File: src/rtl/traffic_pkg.sv
// traffic_pkg: shared road-grant types, constants and helpers
package traffic_pkg;
  localparam int NUM_ROADS = 4;
  typedef enum logic [1:0] {IDLE, GREEN, AMBER, CLEAR} state_t;
  function automatic logic is_onehot(input logic [NUM_ROADS-1:0] v);
    return $countones(v) == 1;
  endfunction
endpackage

File: src/rtl/traffic_lamp_driver_phase_timer.sv
// phase_timer: loadable down-counter that saturates at zero and flags done there
module phase_timer #(
  parameter int W = 2
) (
  input  logic         clk,
  input  logic         rst,
  input  logic         load,
  input  logic [W-1:0] load_val,
  output logic         done
);
  logic [W-1:0] cnt;
  always_ff @(posedge clk)
    if (rst) cnt <= '0;
    else if (load) cnt <= load_val;
    else if (cnt != '0) cnt <= cnt - W'(1);
  assign done = cnt == '0;
endmodule

File: src/rtl/traffic_lamp_driver.sv
// traffic_lamp_driver: turns one-hot road grants into safe green/amber/all-red lamp sequences
module traffic_lamp_driver
  import traffic_pkg::*;
#(
  parameter int AMBER_CYC  = 3,
  parameter int ALLRED_CYC = 2
) (
  input  logic                 clk,
  input  logic                 rst,
  input  logic [NUM_ROADS-1:0] traffic,
  output logic [NUM_ROADS-1:0] red,
  output logic [NUM_ROADS-1:0] amber,
  output logic [NUM_ROADS-1:0] green,
  output logic                 clear,
  output logic                 fault
);
  localparam int TW = $clog2(AMBER_CYC > ALLRED_CYC ? AMBER_CYC : ALLRED_CYC) + 1;
  state_t state, state_n;
  logic [NUM_ROADS-1:0] cur, cur_n, red_n, amber_n, green_n;
  logic load, done, valid, multi, clear_n;
  logic [TW-1:0] load_val;
  assign valid = is_onehot(traffic);
  assign multi = $countones(traffic) > 1;
  phase_timer #(.W(TW)) u_timer (
    .clk(clk), .rst(rst), .load(load), .load_val(load_val), .done(done)
  );
  always_comb begin
    state_n  = state;
    cur_n    = cur;
    load     = 1'b0;
    load_val = TW'(AMBER_CYC - 1);
    case (state)
      IDLE: begin
        state_n = valid ? GREEN : IDLE;
        cur_n   = valid ? traffic : '0;
      end
      GREEN: begin
        state_n = traffic != cur ? AMBER : GREEN;
        load    = traffic != cur;
      end
      AMBER: begin
        state_n  = done ? CLEAR : AMBER;
        load     = done;
        load_val = TW'(ALLRED_CYC - 1);
      end
      CLEAR: begin
        state_n = !done ? CLEAR : valid ? GREEN : IDLE;
        cur_n   = !done ? cur : valid ? traffic : '0;
      end
      default: state_n = IDLE;
    endcase
    green_n = state_n == GREEN ? cur_n : '0;
    amber_n = state_n == AMBER ? cur_n : '0;
    red_n   = ~(green_n | amber_n);
    clear_n = state_n == IDLE || state_n == CLEAR;
  end
  always_ff @(posedge clk)
    if (rst) begin
      state <= IDLE;
      cur   <= '0;
      red   <= '1;
      amber <= '0;
      green <= '0;
      clear <= 1'b1;
      fault <= 1'b0;
    end else begin
      state <= state_n;
      cur   <= cur_n;
      red   <= red_n;
      amber <= amber_n;
      green <= green_n;
      clear <= clear_n;
      fault <= fault | multi;
    end
endmodule

File: config.mk
export PLATFORM = ihp-sg13g2
export DESIGN_NAME = traffic_lamp_driver
export DESIGN_NICKNAME = d
export VERILOG_FILES = /design/src/rtl/traffic_pkg.sv /design/src/rtl/traffic_lamp_driver_phase_timer.sv /design/src/rtl/traffic_lamp_driver.sv
export SDC_FILE = /design/constraint.sdc
export NUM_CORES = 1
export LEC_CHECK = 0
export ABC_CLOCK_PERIOD_IN_PS = 1800
export BUFFER_PORTS_ARGS = -buffer_cell sg13g2_buf_1
export CAP_MARGIN = 20
export CORE_MARGIN = 24
export CORE_UTILIZATION = 45
export DETAILED_ROUTE_END_ITERATION = 10
export GPL_TIMING_DRIVEN = 1
export PLACE_DENSITY = 0.68
export SYNTH_ARGS = -nofsm -noshare
export SYNTH_HDL_FRONTEND = slang
export SYNTH_SLANG_ARGS = --single-unit
File: constraint.sdc
create_clock -name clk -period 1.8 [get_ports clk]
set_input_delay 0 -clock clk [delete_from_list [all_inputs] [get_ports clk]]
set_output_delay 0 -clock clk [all_outputs]
set_load 0.005 [all_outputs]
# Word level (Yosys, flattened, before mapping)
# Index checks and enable logic that the tools add are counted.
[op_classes]
addsub = 4
n_lt_le_gt_ge = 1
eq_ne = 8
n_mux = 14
n_bitwise = 3
n_reduce_logical = 6
[ops]
columns = ["cell", "n"]
rows = [
  ["32-bit by 2-bit equality test with 1-bit output (second input constant)", 1],
  ["4-bit 2-to-1 mux", 4],
  ["2-bit equality test (second input constant)", 4],
  ["2-bit one-hot mux with 4 select lines", 1],
  ["4-bit one-hot mux with 2 select lines", 1],
  ["2-bit 2-to-1 mux", 3],
  ["3-bit 2-to-1 mux", 2],
  ["1-bit by 1-bit adder with 2-bit output", 2],
  ["2-bit by 1-bit equality test with 1-bit output (second input constant)", 2],
  ["2-bit logical NOT", 2],
  ["4-bit != test", 1],
  ["4-bit inverter", 1],
  ["4-bit bitwise OR", 1],
  ["2-bit by 2-bit adder with 3-bit output", 1],
  ["3-bit by 1-bit greater-than comparator with 1-bit output (second input constant)", 1],
  ["3-bit logical NOT", 1],
  ["3-bit nonzero test", 1],
  ["3-bit by 1-bit subtractor with 3-bit output (second input constant)", 1],
  ["1-bit 2-to-1 mux", 2],
  ["1-bit one-hot mux with 2 select lines", 1],
  ["2-bit nonzero test", 1],
  ["1-bit logical OR", 1],
  ["1-bit bitwise OR", 1],
]
[word_totals]
ff_bits = 23
input_bits = 6
out_inout_bits = 14
word_cells = 44

# Longest topological paths before layout
# Gate-level depths: netlist of the first run.
[logic_depth]
depth_word = 10
ltp_mapped = 6
ltp_nobuf = 6

# Hierarchy
# A second synthesis of the first run with hierarchy kept.
[unflattened]
hier_cells = 113
hier_area_um2 = 2012.1
[by_module_without_submodules]
columns = ["module", "n_inst", "cells_per_inst", "area_per_inst_um2", "seq_area_each_um2"]
rows = [
  ["traffic_lamp_driver", 1, 95, 1738.1, 979.8],
  ["phase_timer", 1, 18, 274.0, 147.0],
]

# Worst setup path before layout of the first run
# Ideal clock, no wire load.
[synth_path]
path_kind = "reg-to-reg"
from = "register u_timer.cnt[0]"
to = "register red[0]"
setup_ns = 0.123
arrival_time_ns = 0.934
required_ns = 1.677
path_slack_ns = 0.743
stages_incl_launch_ff = 7
path_buffers = 0
period_less_slack_ns = 1.057
cell_sequence = "dfrbpq_1 > or3_2 > o21ai_1 > mux2_2 > nand2b_2 > inv_2 > nand2_1"
[synth_between]
elab_chain_len = 7
elab_cells_between_ends = 12
cone_classes = "eq/ne: 2; mux: 7; bitwise: 2; reduce/logical: 1"
[synth_rtl]
columns = ["item", "line_no", "text"]
rows = [
  ["from (decl)", "traffic_lamp_driver_phase_timer.sv:11", "logic [W-1:0] cnt;"],
  ["from (signal assigned)", "traffic_lamp_driver_phase_timer.sv:14", "else if (load) cnt <= load_val;"],
  ["from (signal assigned)", "traffic_lamp_driver_phase_timer.sv:15", "else if (cnt != '0) cnt <= cnt - W'(1);"],
  ["3-bit logical NOT (*)", "traffic_lamp_driver_phase_timer.sv:16", "assign done = cnt == '0;"],
  ["2-bit 2-to-1 mux or 1-bit 2-to-1 mux (tied branches)", "traffic_lamp_driver.sv:47, traffic_lamp_driver.sv:42", ""],
  ["2-bit one-hot mux with 4 select lines", "traffic_lamp_driver.sv:32", "case (state)"],
  ["2-bit by 1-bit equality test with 1-bit output or 2-bit equality test (tied branches)", "traffic_lamp_driver.sv:52, traffic_lamp_driver.sv:53", ""],
  ["4-bit 2-to-1 mux (on tied branches)", "traffic_lamp_driver.sv:52, traffic_lamp_driver.sv:53", ""],
  ["4-bit bitwise OR (*)", "traffic_lamp_driver.sv:54", "red_n = ~(green_n | amber_n);"],
  ["4-bit inverter (*)", "traffic_lamp_driver.sv:54", ""],
  ["to (signal assigned)", "traffic_lamp_driver.sv:69", "red <= red_n;"],
  ["to (decl)", "traffic_lamp_driver.sv:11", "output logic [NUM_ROADS-1:0] red,"],
]
# Mark *: on every way between the ends. The rest lies on a longest branch, timed or not.
# A chain may end at the register's enable or synchronous reset.

# Worst setup path after layout of the first run
# Ends and elaborated chain as after synthesis.

==> results.cfg, run 1 <==
[run_status]
status = complete, no violations

[pwr]
switchingPower_mw = 0.187
pwr-share-clk_pct = 15.1
p_sw_share_pct = 18.4
seqPwrFrac_pct = 71.4
pwr_density_cell_mw_per_mm2 = 442
ir_drop_mv = 5.20
p_comb_share_pct = 13.5
p_int_mw = 0.830
p_leak_nw = 108

[critical_path]
cp_top_family = simple AND/OR/NAND/NOR gates
cp-start-kind = flop
cp.buffers_inverters = 1
slowest_stage = o21ai_1
startpoint = u_timer.cnt[0]$_SDFFE_PP0P_
path_depth = 6
rr_worst_depth = 6
cp_slowest_stage_delay_ps = 240
required_ps = 1860
worstPathMaxFanout = 6
rr_startpoint = u_timer.cnt[0]$_SDFFE_PP0P_
path_class = flop to flop
crit_chain = or3_2, o21ai_1, mux2_2, nand2b_2, inv_2, nand2_1
end_kind = flop
regToRegSetupSlack_ps = 640
cp.arrival_ps = 1230

[sta]
finalHoldViolations = 0
slew_viol_final = 0
worst_hold_slack_ps = 170
setup_viol = 0
finalCriticalPeriod_ps = 1160
clock_skew_ps = 6.97
rsz0062_at_grt = false
period_share_pct = 64.7
finalSetupTns_ps = 0
maxSlewHeadroom_pct = 89.8
tightest_slew_ps = 256
fmax_ghz = 0.858
drv_fanout = 0

[route]
drcViolationCount = 0
drt_iter0_markers = 59
ant_nets = 0
finalWirelength_um = 2990
dr_total_vias = 772
post_drt_via_cell_ratio = 4.95
first_pass_iters = 4
wl_per_cell_um = 19.2

[clock_network]
root_buffer = buf_2
cts_tree = built
postCtsHoldBufs = 1
cts_setup_buffers = 0
clock_latency_ps = 190
clk_pin_slew_worst_paths_ps = 60
post_cts_resized = 0
h-tree-depth = 2
numClockSinks = 23
numCtsBuffers = 5
clk_path_buf_depth = 2

[finish]
layout_common_cells = dfrbpq_1, tiehi, buf_1, nor2_1, nand2_1
areaGrowthSynthToFinish_pct = 19.3
final_nets = 163
drive_gt1_share_pct = 11.5
antennaDiodeCount = 0

[synthesis]
yosys_warnings = 1
seq_area_frac_synth_pct = 58.4
netlist-cell-type-count = 26
synth-seq-cells = 23
synth.cell_area_mm2 = 0.00193
synthCells = 107
syn_avg_cell_area_um2 = 18.0

[floorplan]
initial_utilization_pct = 48.9
die_h_um = 113
die_x_um = 113
rows = 16
die_area_mm2 = 0.0129
ios = 20
fp.coreArea_mm2 = 0.00395
n_tap_cell = 0

[grt]
antenna_found_initial = 0
grt_usage_pct = 3.57
grt_max_degree = 9
overflow = 0
grt_pass1_wl_um = 4800
grt_pass1_vias = 788

[placement]
portBuffers = 19
place_congestion = 0.514
dp.final_hpwl_um = 2440

[min_path]
hp-class = input port to flop
hold_depth = 5
hp-start = traffic[0]

[run]
cap_violations = 0
[area by class of cell]
type / instances / area (um^2)
sequential: 23 / 1130
clock inverter: 1 / 5.44
timing repair buffer: 21 / 161
inverter: 9 / 56.2
fill: 227 / 1650
clock buffer: 5 / 45.4
tie: 23 / 167
multi-input combinational: 74 / 738
[cell usage after synthesis, drive strengths merged]
master / instances / share of area, %
nor2b: 2 / 0.94
o21ai: 3 / 1.4
nor2: 15 / 5.6
tiehi: 1 / 0.38
nor3: 4 / 1.9
nand4: 1 / 0.56
nand2: 11 / 4.1
or3: 1 / 0.75
nand3: 1 / 0.47
or2: 2 / 1.0
and2: 3 / 1.4
dfrbpq: 23 / 58
a22oi: 3 / 1.7
a21oi: 7 / 3.3
mux2: 4 / 4.0
xnor2: 4 / 3.0
nor4: 1 / 0.56
xor2: 1 / 0.75
and3: 1 / 0.66
nand2b: 9 / 5.4
inv: 9 / 2.9
nand3b: 1 / 0.66
[metal layers]
metal | vias up | part of all wire (%) | GRT usage (%) | wire length, um
Metal1 | 444 | - | - | -
Metal2 | 317 | 52 | 8.54 | 1540
Metal3 | 11 | 48 | 6.00 | 1430
Metal4 | 0 | 0.70 | 0 | 21
Metal5 | - | 0 | 0 | 0
[flip-flops by register name, indices dropped and copies added, names as in the netlist]
register     flops
cur              4
fault            1
green            4
red              4
amber            4
state            2
u_timer.cnt      3
clear            1
[metrics by stage]
stage	cells	instance area [um^2]	setup slack (ps)	power, mW	utilization, %
after floorplan	129	2090	743	0.837	-
after global routing	156	2300	529	1.06	58.3
after detailed placement	149	2230	663	0.874	56.6
final	156	2300	635	1.02	58.3
after CTS	156	2300	628	1.02	58.3
after global placement	149	2230	682	0.870	56.6
[worst paths after layout]
| kind | end |
|---|---|
| worst min register to register | fault$_SDFF_PP0_ |
| worst max-delay path | red[0]$_SDFF_PP1_ |
| worst max register to register | red[0]$_SDFF_PP1_ |
| worst min-delay path | fault$_SDFF_PP0_ |
[worst min-delay path: stages]
cell,delay [ps]
buf_1,120
inv_1,50
o21ai_1,50
a21oi_1,80
nor2_1,30
[power groups by stage]
stage | Sequential [mW] | Clock (mW) | Combinational (mW)
2_1_floorplan | 0.734 | 0 | 0.102
3_3_place_gp | 0.737 | 0 | 0.134
3_5_place_dp | 0.738 | 0 | 0.136
4_1_cts | 0.725 | 0.161 | 0.138
5_1_grt | 0.726 | 0.183 | 0.155
6_report | 0.726 | 0.154 | 0.137
[kinds of logic (layout without fill, tap and decap cells)]
group	Yosys count	after routing	share of synthesized area [%]
AOI/OAI and AO/OA	13	13	6.39
xor gates and xnor gates	5	5	3.76
buffers and inverters	9	36	2.92
DFF	23	23	58.4
muxes	4	4	4.05
other	1	23	0.376
and+or+nand+nor	52	52	24.1
No activity file was read; power rests on OpenSTA's default activity.
==> inputs of run 2 (changes only) <==
- ABC_CLOCK_PERIOD_IN_PS: 1800 -> 1000
- PLACE_DENSITY: 0.68 -> 0.71
- clock period: 1.8 -> 1 ns (I/O delays scaled with it)
==> results.cfg, run 2 (same netlist as run 1, synthesis figures left out) <==
[route]
dr_total_vias = 871
metal3_length_um = 1510
first_pass_iters = 4
ant_nets = 0
wl_per_cell_um = 19.7
post_drt_via_cell_ratio = 5.18
finalWirelength_um = 3320
drt_iter0_markers = 44
drcViolationCount = 0
route.metal4.wl_um = 67
wl_metal2_um = 1740

[grt]
overflow = 0
grt_pass1_wl_um = 5340
grt_usage_pct = 3.87
antenna_found_initial = 0
grt_max_degree = 8
grt_pass1_vias = 873

[critical_path]
cp.arrival_ps = 1120
end_kind = flop
cp-start-kind = flop
rr_endpoint = red[3]$_SDFF_PP1_
path_class = flop to flop
slowest_stage = dfrbpq_2
cp_slowest_stage_delay_ps = 200
worstPathMaxFanout = 4
required_ps = 1090
regToRegSetupSlack_ps = -30
crit_chain = or3_2, o21ai_1, buf_2, mux2_2, nand2b_2, inv_2, nand2_1
rr_worst_depth = 7
rr_startpoint = u_timer.cnt[0]$_SDFFE_PP0P_

[sta]
period_share_pct = 103
rsz0062_at_grt = true
clock_skew_ps = 18.1
maxSlewHeadroom_pct = 94.1
drv_fanout = 0
setup_viol = 9
tightest_slew_ps = 149
slew_viol_final = 0
fmax_ghz = 0.976
finalHoldViolations = 0
finalCriticalPeriod_ps = 1030
worst_slack_ps = -25.0

[finish]
layout_common_cells = buf_1, tiehi, dfrbpq_1, nand2_1, nor2_1
final_nets = 173
final_cells = 168
layout_commonest_cell = buf_1
areaGrowthSynthToFinish_pct = 25.8
drive_gt1_share_pct = 19.0
antennaDiodeCount = 0

[run_status]
status = finished with violations
violations = negative setup slack

[min_path]
hp-class = input port to flop
hold-path-endpoint = clear$_SDFF_PP1_
hold_depth = 2
hp-start = rst

[clock_network]
clock_latency_ps = 200
h-tree-depth = 2
numClockSinks = 23
clk_path_buf_depth = 2
clk_pin_slew_worst_paths_ps = 80
root_buffer = buf_2
numCtsBuffers = 5
cts_tree = built

[run]
cap_violations = 0

[floorplan]
die_area_mm2 = 0.0129
die_h_um = 113
die_x_um = 113
initial_utilization_pct = 48.9
fp.coreArea_mm2 = 0.00395
ios = 20
n_tap_cell = 0
rows = 16

[pwr]
ir_drop_mv = 3.90
p_leak_nw = 105
total_power_mw = 1.93
pwr_density_cell_mw_per_mm2 = 797

[placement]
dp_cells = 157
place_congestion = 0.502
portBuffers = 19
dp.final_hpwl_um = 2590
run 2: routing by layer:
metal | vias to the layer above | track usage, % | part of all wire (%)
Metal3 | 19 | 6.43 | 45
Metal1 | 464 | - | -
Metal5 | - | 0 | 0
Metal2 | 388 | 9.40 | 52
Metal4 | 0 | 0 | 2.0
run 2: worst max path at each step:
stage                                      startpoint           endpoint  slack (ps)  depth (start not counted)
after floorplan           u_timer.cnt[1]$_SDFFE_PP0P_  red[0]$_SDFF_PP1_         -30                          6
after global placement    u_timer.cnt[2]$_SDFFE_PP0P_  red[3]$_SDFF_PP1_           9                          7
after detailed placement  u_timer.cnt[0]$_SDFFE_PP0P_  red[1]$_SDFF_PP1_         -20                          7
after CTS                 u_timer.cnt[0]$_SDFFE_PP0P_  red[1]$_SDFF_PP1_         -40                          7
after global routing      u_timer.cnt[0]$_SDFFE_PP0P_  red[3]$_SDFF_PP1_        -100                          7
final                     u_timer.cnt[0]$_SDFFE_PP0P_  red[3]$_SDFF_PP1_         -30                          7
run 2: layout make-up:
cell class,count,area [um^2]
Sequential cell,23,1130
Fill cell,212,1520
Clock buffer,7,59.9
Inverter,9,56.2
Tie cell,23,167
Multi-Input combinational cell,74,767
Clock inverter,1,5.44
Timing Repair Buffer,31,236
run 2: repair_timing:
item                       4_1_cts  5_1_grt
hold endpoints to repair         0        0
setup endpoints to repair        9       18
hold buffers                     0        0
pin swaps                        2        3
setup buffers                    2        1
gates resized for setup          4        4
run 2: metrics by stage:
step	setup TNS, ps	worst slack (ps)	hold WS (ps)	instance area (um^2)	utilization, %
5_1_grt	-1420	-104	79.8	2430	61.4
3_5_place_dp	-54.9	-22.1	224	2300	58.2
2_1_floorplan	-120	-27.1	52.7	2090	-
4_1_cts	-159	-40.7	76.8	2400	60.8
6_report	-134	-25.0	80.7	2430	61.4
3_3_place_gp	0	8.83	225	2300	58.2
run 2: power by group:
part           internal (mW)  total (mW)  switching, mW
clock                  0.126       0.323          0.197
combinational          0.150       0.314          0.164
sequential              1.28        1.30         0.0199
run 2: worst max-delay path: cells and delay by family, from the launching register on:
family	cells	cell delay, ps
AND/OR/NAND/NOR	3	270
flip-flops	1	200
multiplexers	1	190
buffers and inverters	2	170
AO/OA/AOI/OAI	1	100
==> inputs of run 3 (changes only) <==
--- a/config.mk
+++ b/config.mk
@@ -8,3 +8,3 @@
 export ABC_CLOCK_PERIOD_IN_PS = 1000
-export BUFFER_PORTS_ARGS = -buffer_cell sg13g2_buf_1
+export BUFFER_PORTS_ARGS = -buffer_cell sg13g2_buf_2
 export CAP_MARGIN = 20
==> constraint.sdc (replaced) <==
create_clock -name clk -period 1 [get_ports clk]
set_input_delay 0.15 -clock clk [delete_from_list [all_inputs] [get_ports clk]]
set_output_delay 0.15 -clock clk [all_outputs]
set_load 0.005 [all_outputs]
==> results.cfg, run 3 (same netlist as run 1, synthesis figures left out) <==
[grt]
grt_use_metal3_pct = 6.14
grt_max_degree = 8
grt_usage_pct = 3.69
busiest_layer = Metal2
antenna_found_initial = 0
grt_util_metal2_pct = 8.92
grt_pass1_wl_um = 5000
grt_pass1_vias = 838
use_metal4_pct = 0
overflow = 0

[route]
wl_per_cell_um = 19.3
dr_total_vias = 838
route.metal4.wl_um = 40
post_drt_via_cell_ratio = 4.76
finalWirelength_um = 3390
ant_nets = 0
metal3_length_um = 1530
wl_metal2_um = 1820
drt_iter0_markers = 52
drcViolationCount = 0
first_pass_iters = 4

[critical_path]
end_kind = flop
cp_top_family = simple AND/OR/NAND/NOR gates
worstPathMaxFanout = 4
cp.buffers_inverters = 2
slowest_stage = dfrbpq_2
cp_slowest_stage_delay_ps = 200
required_ps = 1090
crit_chain = or3_2, o21ai_1, buf_2, mux2_2, nand2b_2, inv_2, nand2_2
path_class = flop to flop
cp-start-kind = flop
cp.arrival_ps = 1130

[clock_network]
postCtsHoldBufs = 0
cts_tree = built
h-tree-depth = 2
root_buffer = buf_2
numClockSinks = 23
clk_pin_slew_worst_paths_ps = 70
clock_latency_ps = 200
numCtsBuffers = 5
clk_path_buf_depth = 2

[finish]
nFillCells = 223
final_util_pct = 64.2
final_cells = 176
antennaDiodeCount = 0
drive_gt1_share_pct = 29.5
final_nets = 181
layout_common_cells = buf_2, tiehi, dfrbpq_1, buf_1, nor2_1
areaGrowthSynthToFinish_pct = 31.5
design_area_mm2 = 0.00254
layout_commonest_cell = buf_2

[sta]
rsz0062_at_grt = true
finalSetupTns_ps = -202
finalCriticalPeriod_ps = 1030
drv_fanout = 0
fmax_ghz = 0.967
maxSlewHeadroom_pct = 91.3
slew_viol_final = 0
tightest_slew_ps = 217
setup_viol = 11
clock_skew_ps = 9.12
period_share_pct = 103
finalHoldViolations = 0
worst_slack_ps = -34.6

[floorplan]
initial_utilization_pct = 48.9
die_h_um = 113
n_tap_cell = 0
fp.coreArea_mm2 = 0.00395
die_area_mm2 = 0.0129
die_x_um = 113
ios = 20
rows = 16

[pwr]
p_leak_nw = 95.9
ir_drop_mv = 2.80
pwr_density_cell_mw_per_mm2 = 780

[placement]
portBuffers = 19
place_congestion = 0.500
dp.final_hpwl_um = 2570
place_area_mm2 = 0.00237
pre_cts_slack_ps = -44.3
dp_cells = 162

[min_path]
hp-class = input port to flop

[run_status]
status = finished with violations
violations = negative setup slack

[run]
cap_violations = 0
==> run 3: cell types whose count changed in the layout (fill, tap and decap cells not counted) <==
cell | before | now
nor2_2 | 5 | 4
nand2_2 | 1 | 3
buf_8 | 0 | 1
buf_2 | 7 | 25
nor2_1 | 10 | 11
nand2_1 | 10 | 8
buf_1 | 30 | 19
==> run 3: per-stage QoR <==
| step | hold slack, ps | power [mW] |
|---|---|---|
| final | 172 | 1.98 |
| after global routing | 155 | 2.06 |
| after CTS | 166 | 1.91 |
| after detailed placement | 296 | 1.61 |
| after global placement | 276 | 1.61 |
| after floorplan | 203 | 1.51 |
==> run 3: layer usage <==
metal	share of wire, %	vias to the layer above
Metal3	45	8
Metal2	54	351
Metal1	-	479
Metal4	1.2	0
Metal5	0	-
==> run 3: power breakdown <==
part / total (mW) / internal [mW] / switching, mW
clock: 0.312 / 0.125 / 0.186
sequential: 1.30 / 1.28 / 0.0240
combinational: 0.365 / 0.189 / 0.177
total: 1.98 / 1.59 / 0.387
==> run 3: what timing repair did <==
action / in CTS / in global routing
pin swaps: 1 / 9
setup buffers: 0 / 6
gates resized for setup: 1 / 10
endpoints found under the hold margin: 0 / 0
endpoints found under the setup margin: 6 / 15
==> run 3: final cells by class <==
type / count / area [um^2] / share of cell area [%]
Sequential cell: 23 / 1130 / 44.7
Clock inverter: 1 / 5.44 / 0.215
Inverter: 9 / 56.2 / 2.22
Timing Repair Buffer: 39 / 343 / 13.5
Clock buffer: 7 / 59.9 / 2.36
Multi-Input combinational cell: 74 / 771 / 30.4
Tie cell: 23 / 167 / 6.58
==> run 3: worst paths after layout <==
kind / endpoint / cells after the start / slack [ps] / start
max: red[3]$_SDFF_PP1_ / 7 / -30 / u_timer.cnt[2]$_SDFFE_PP0P_
min: clear$_SDFF_PP1_ / 2 / 170 / rst
max reg2reg: red[3]$_SDFF_PP1_ / 7 / -30 / u_timer.cnt[2]$_SDFFE_PP0P_
min reg2reg: fault$_SDFF_PP0_ / 2 / 300 / fault$_SDFF_PP0_
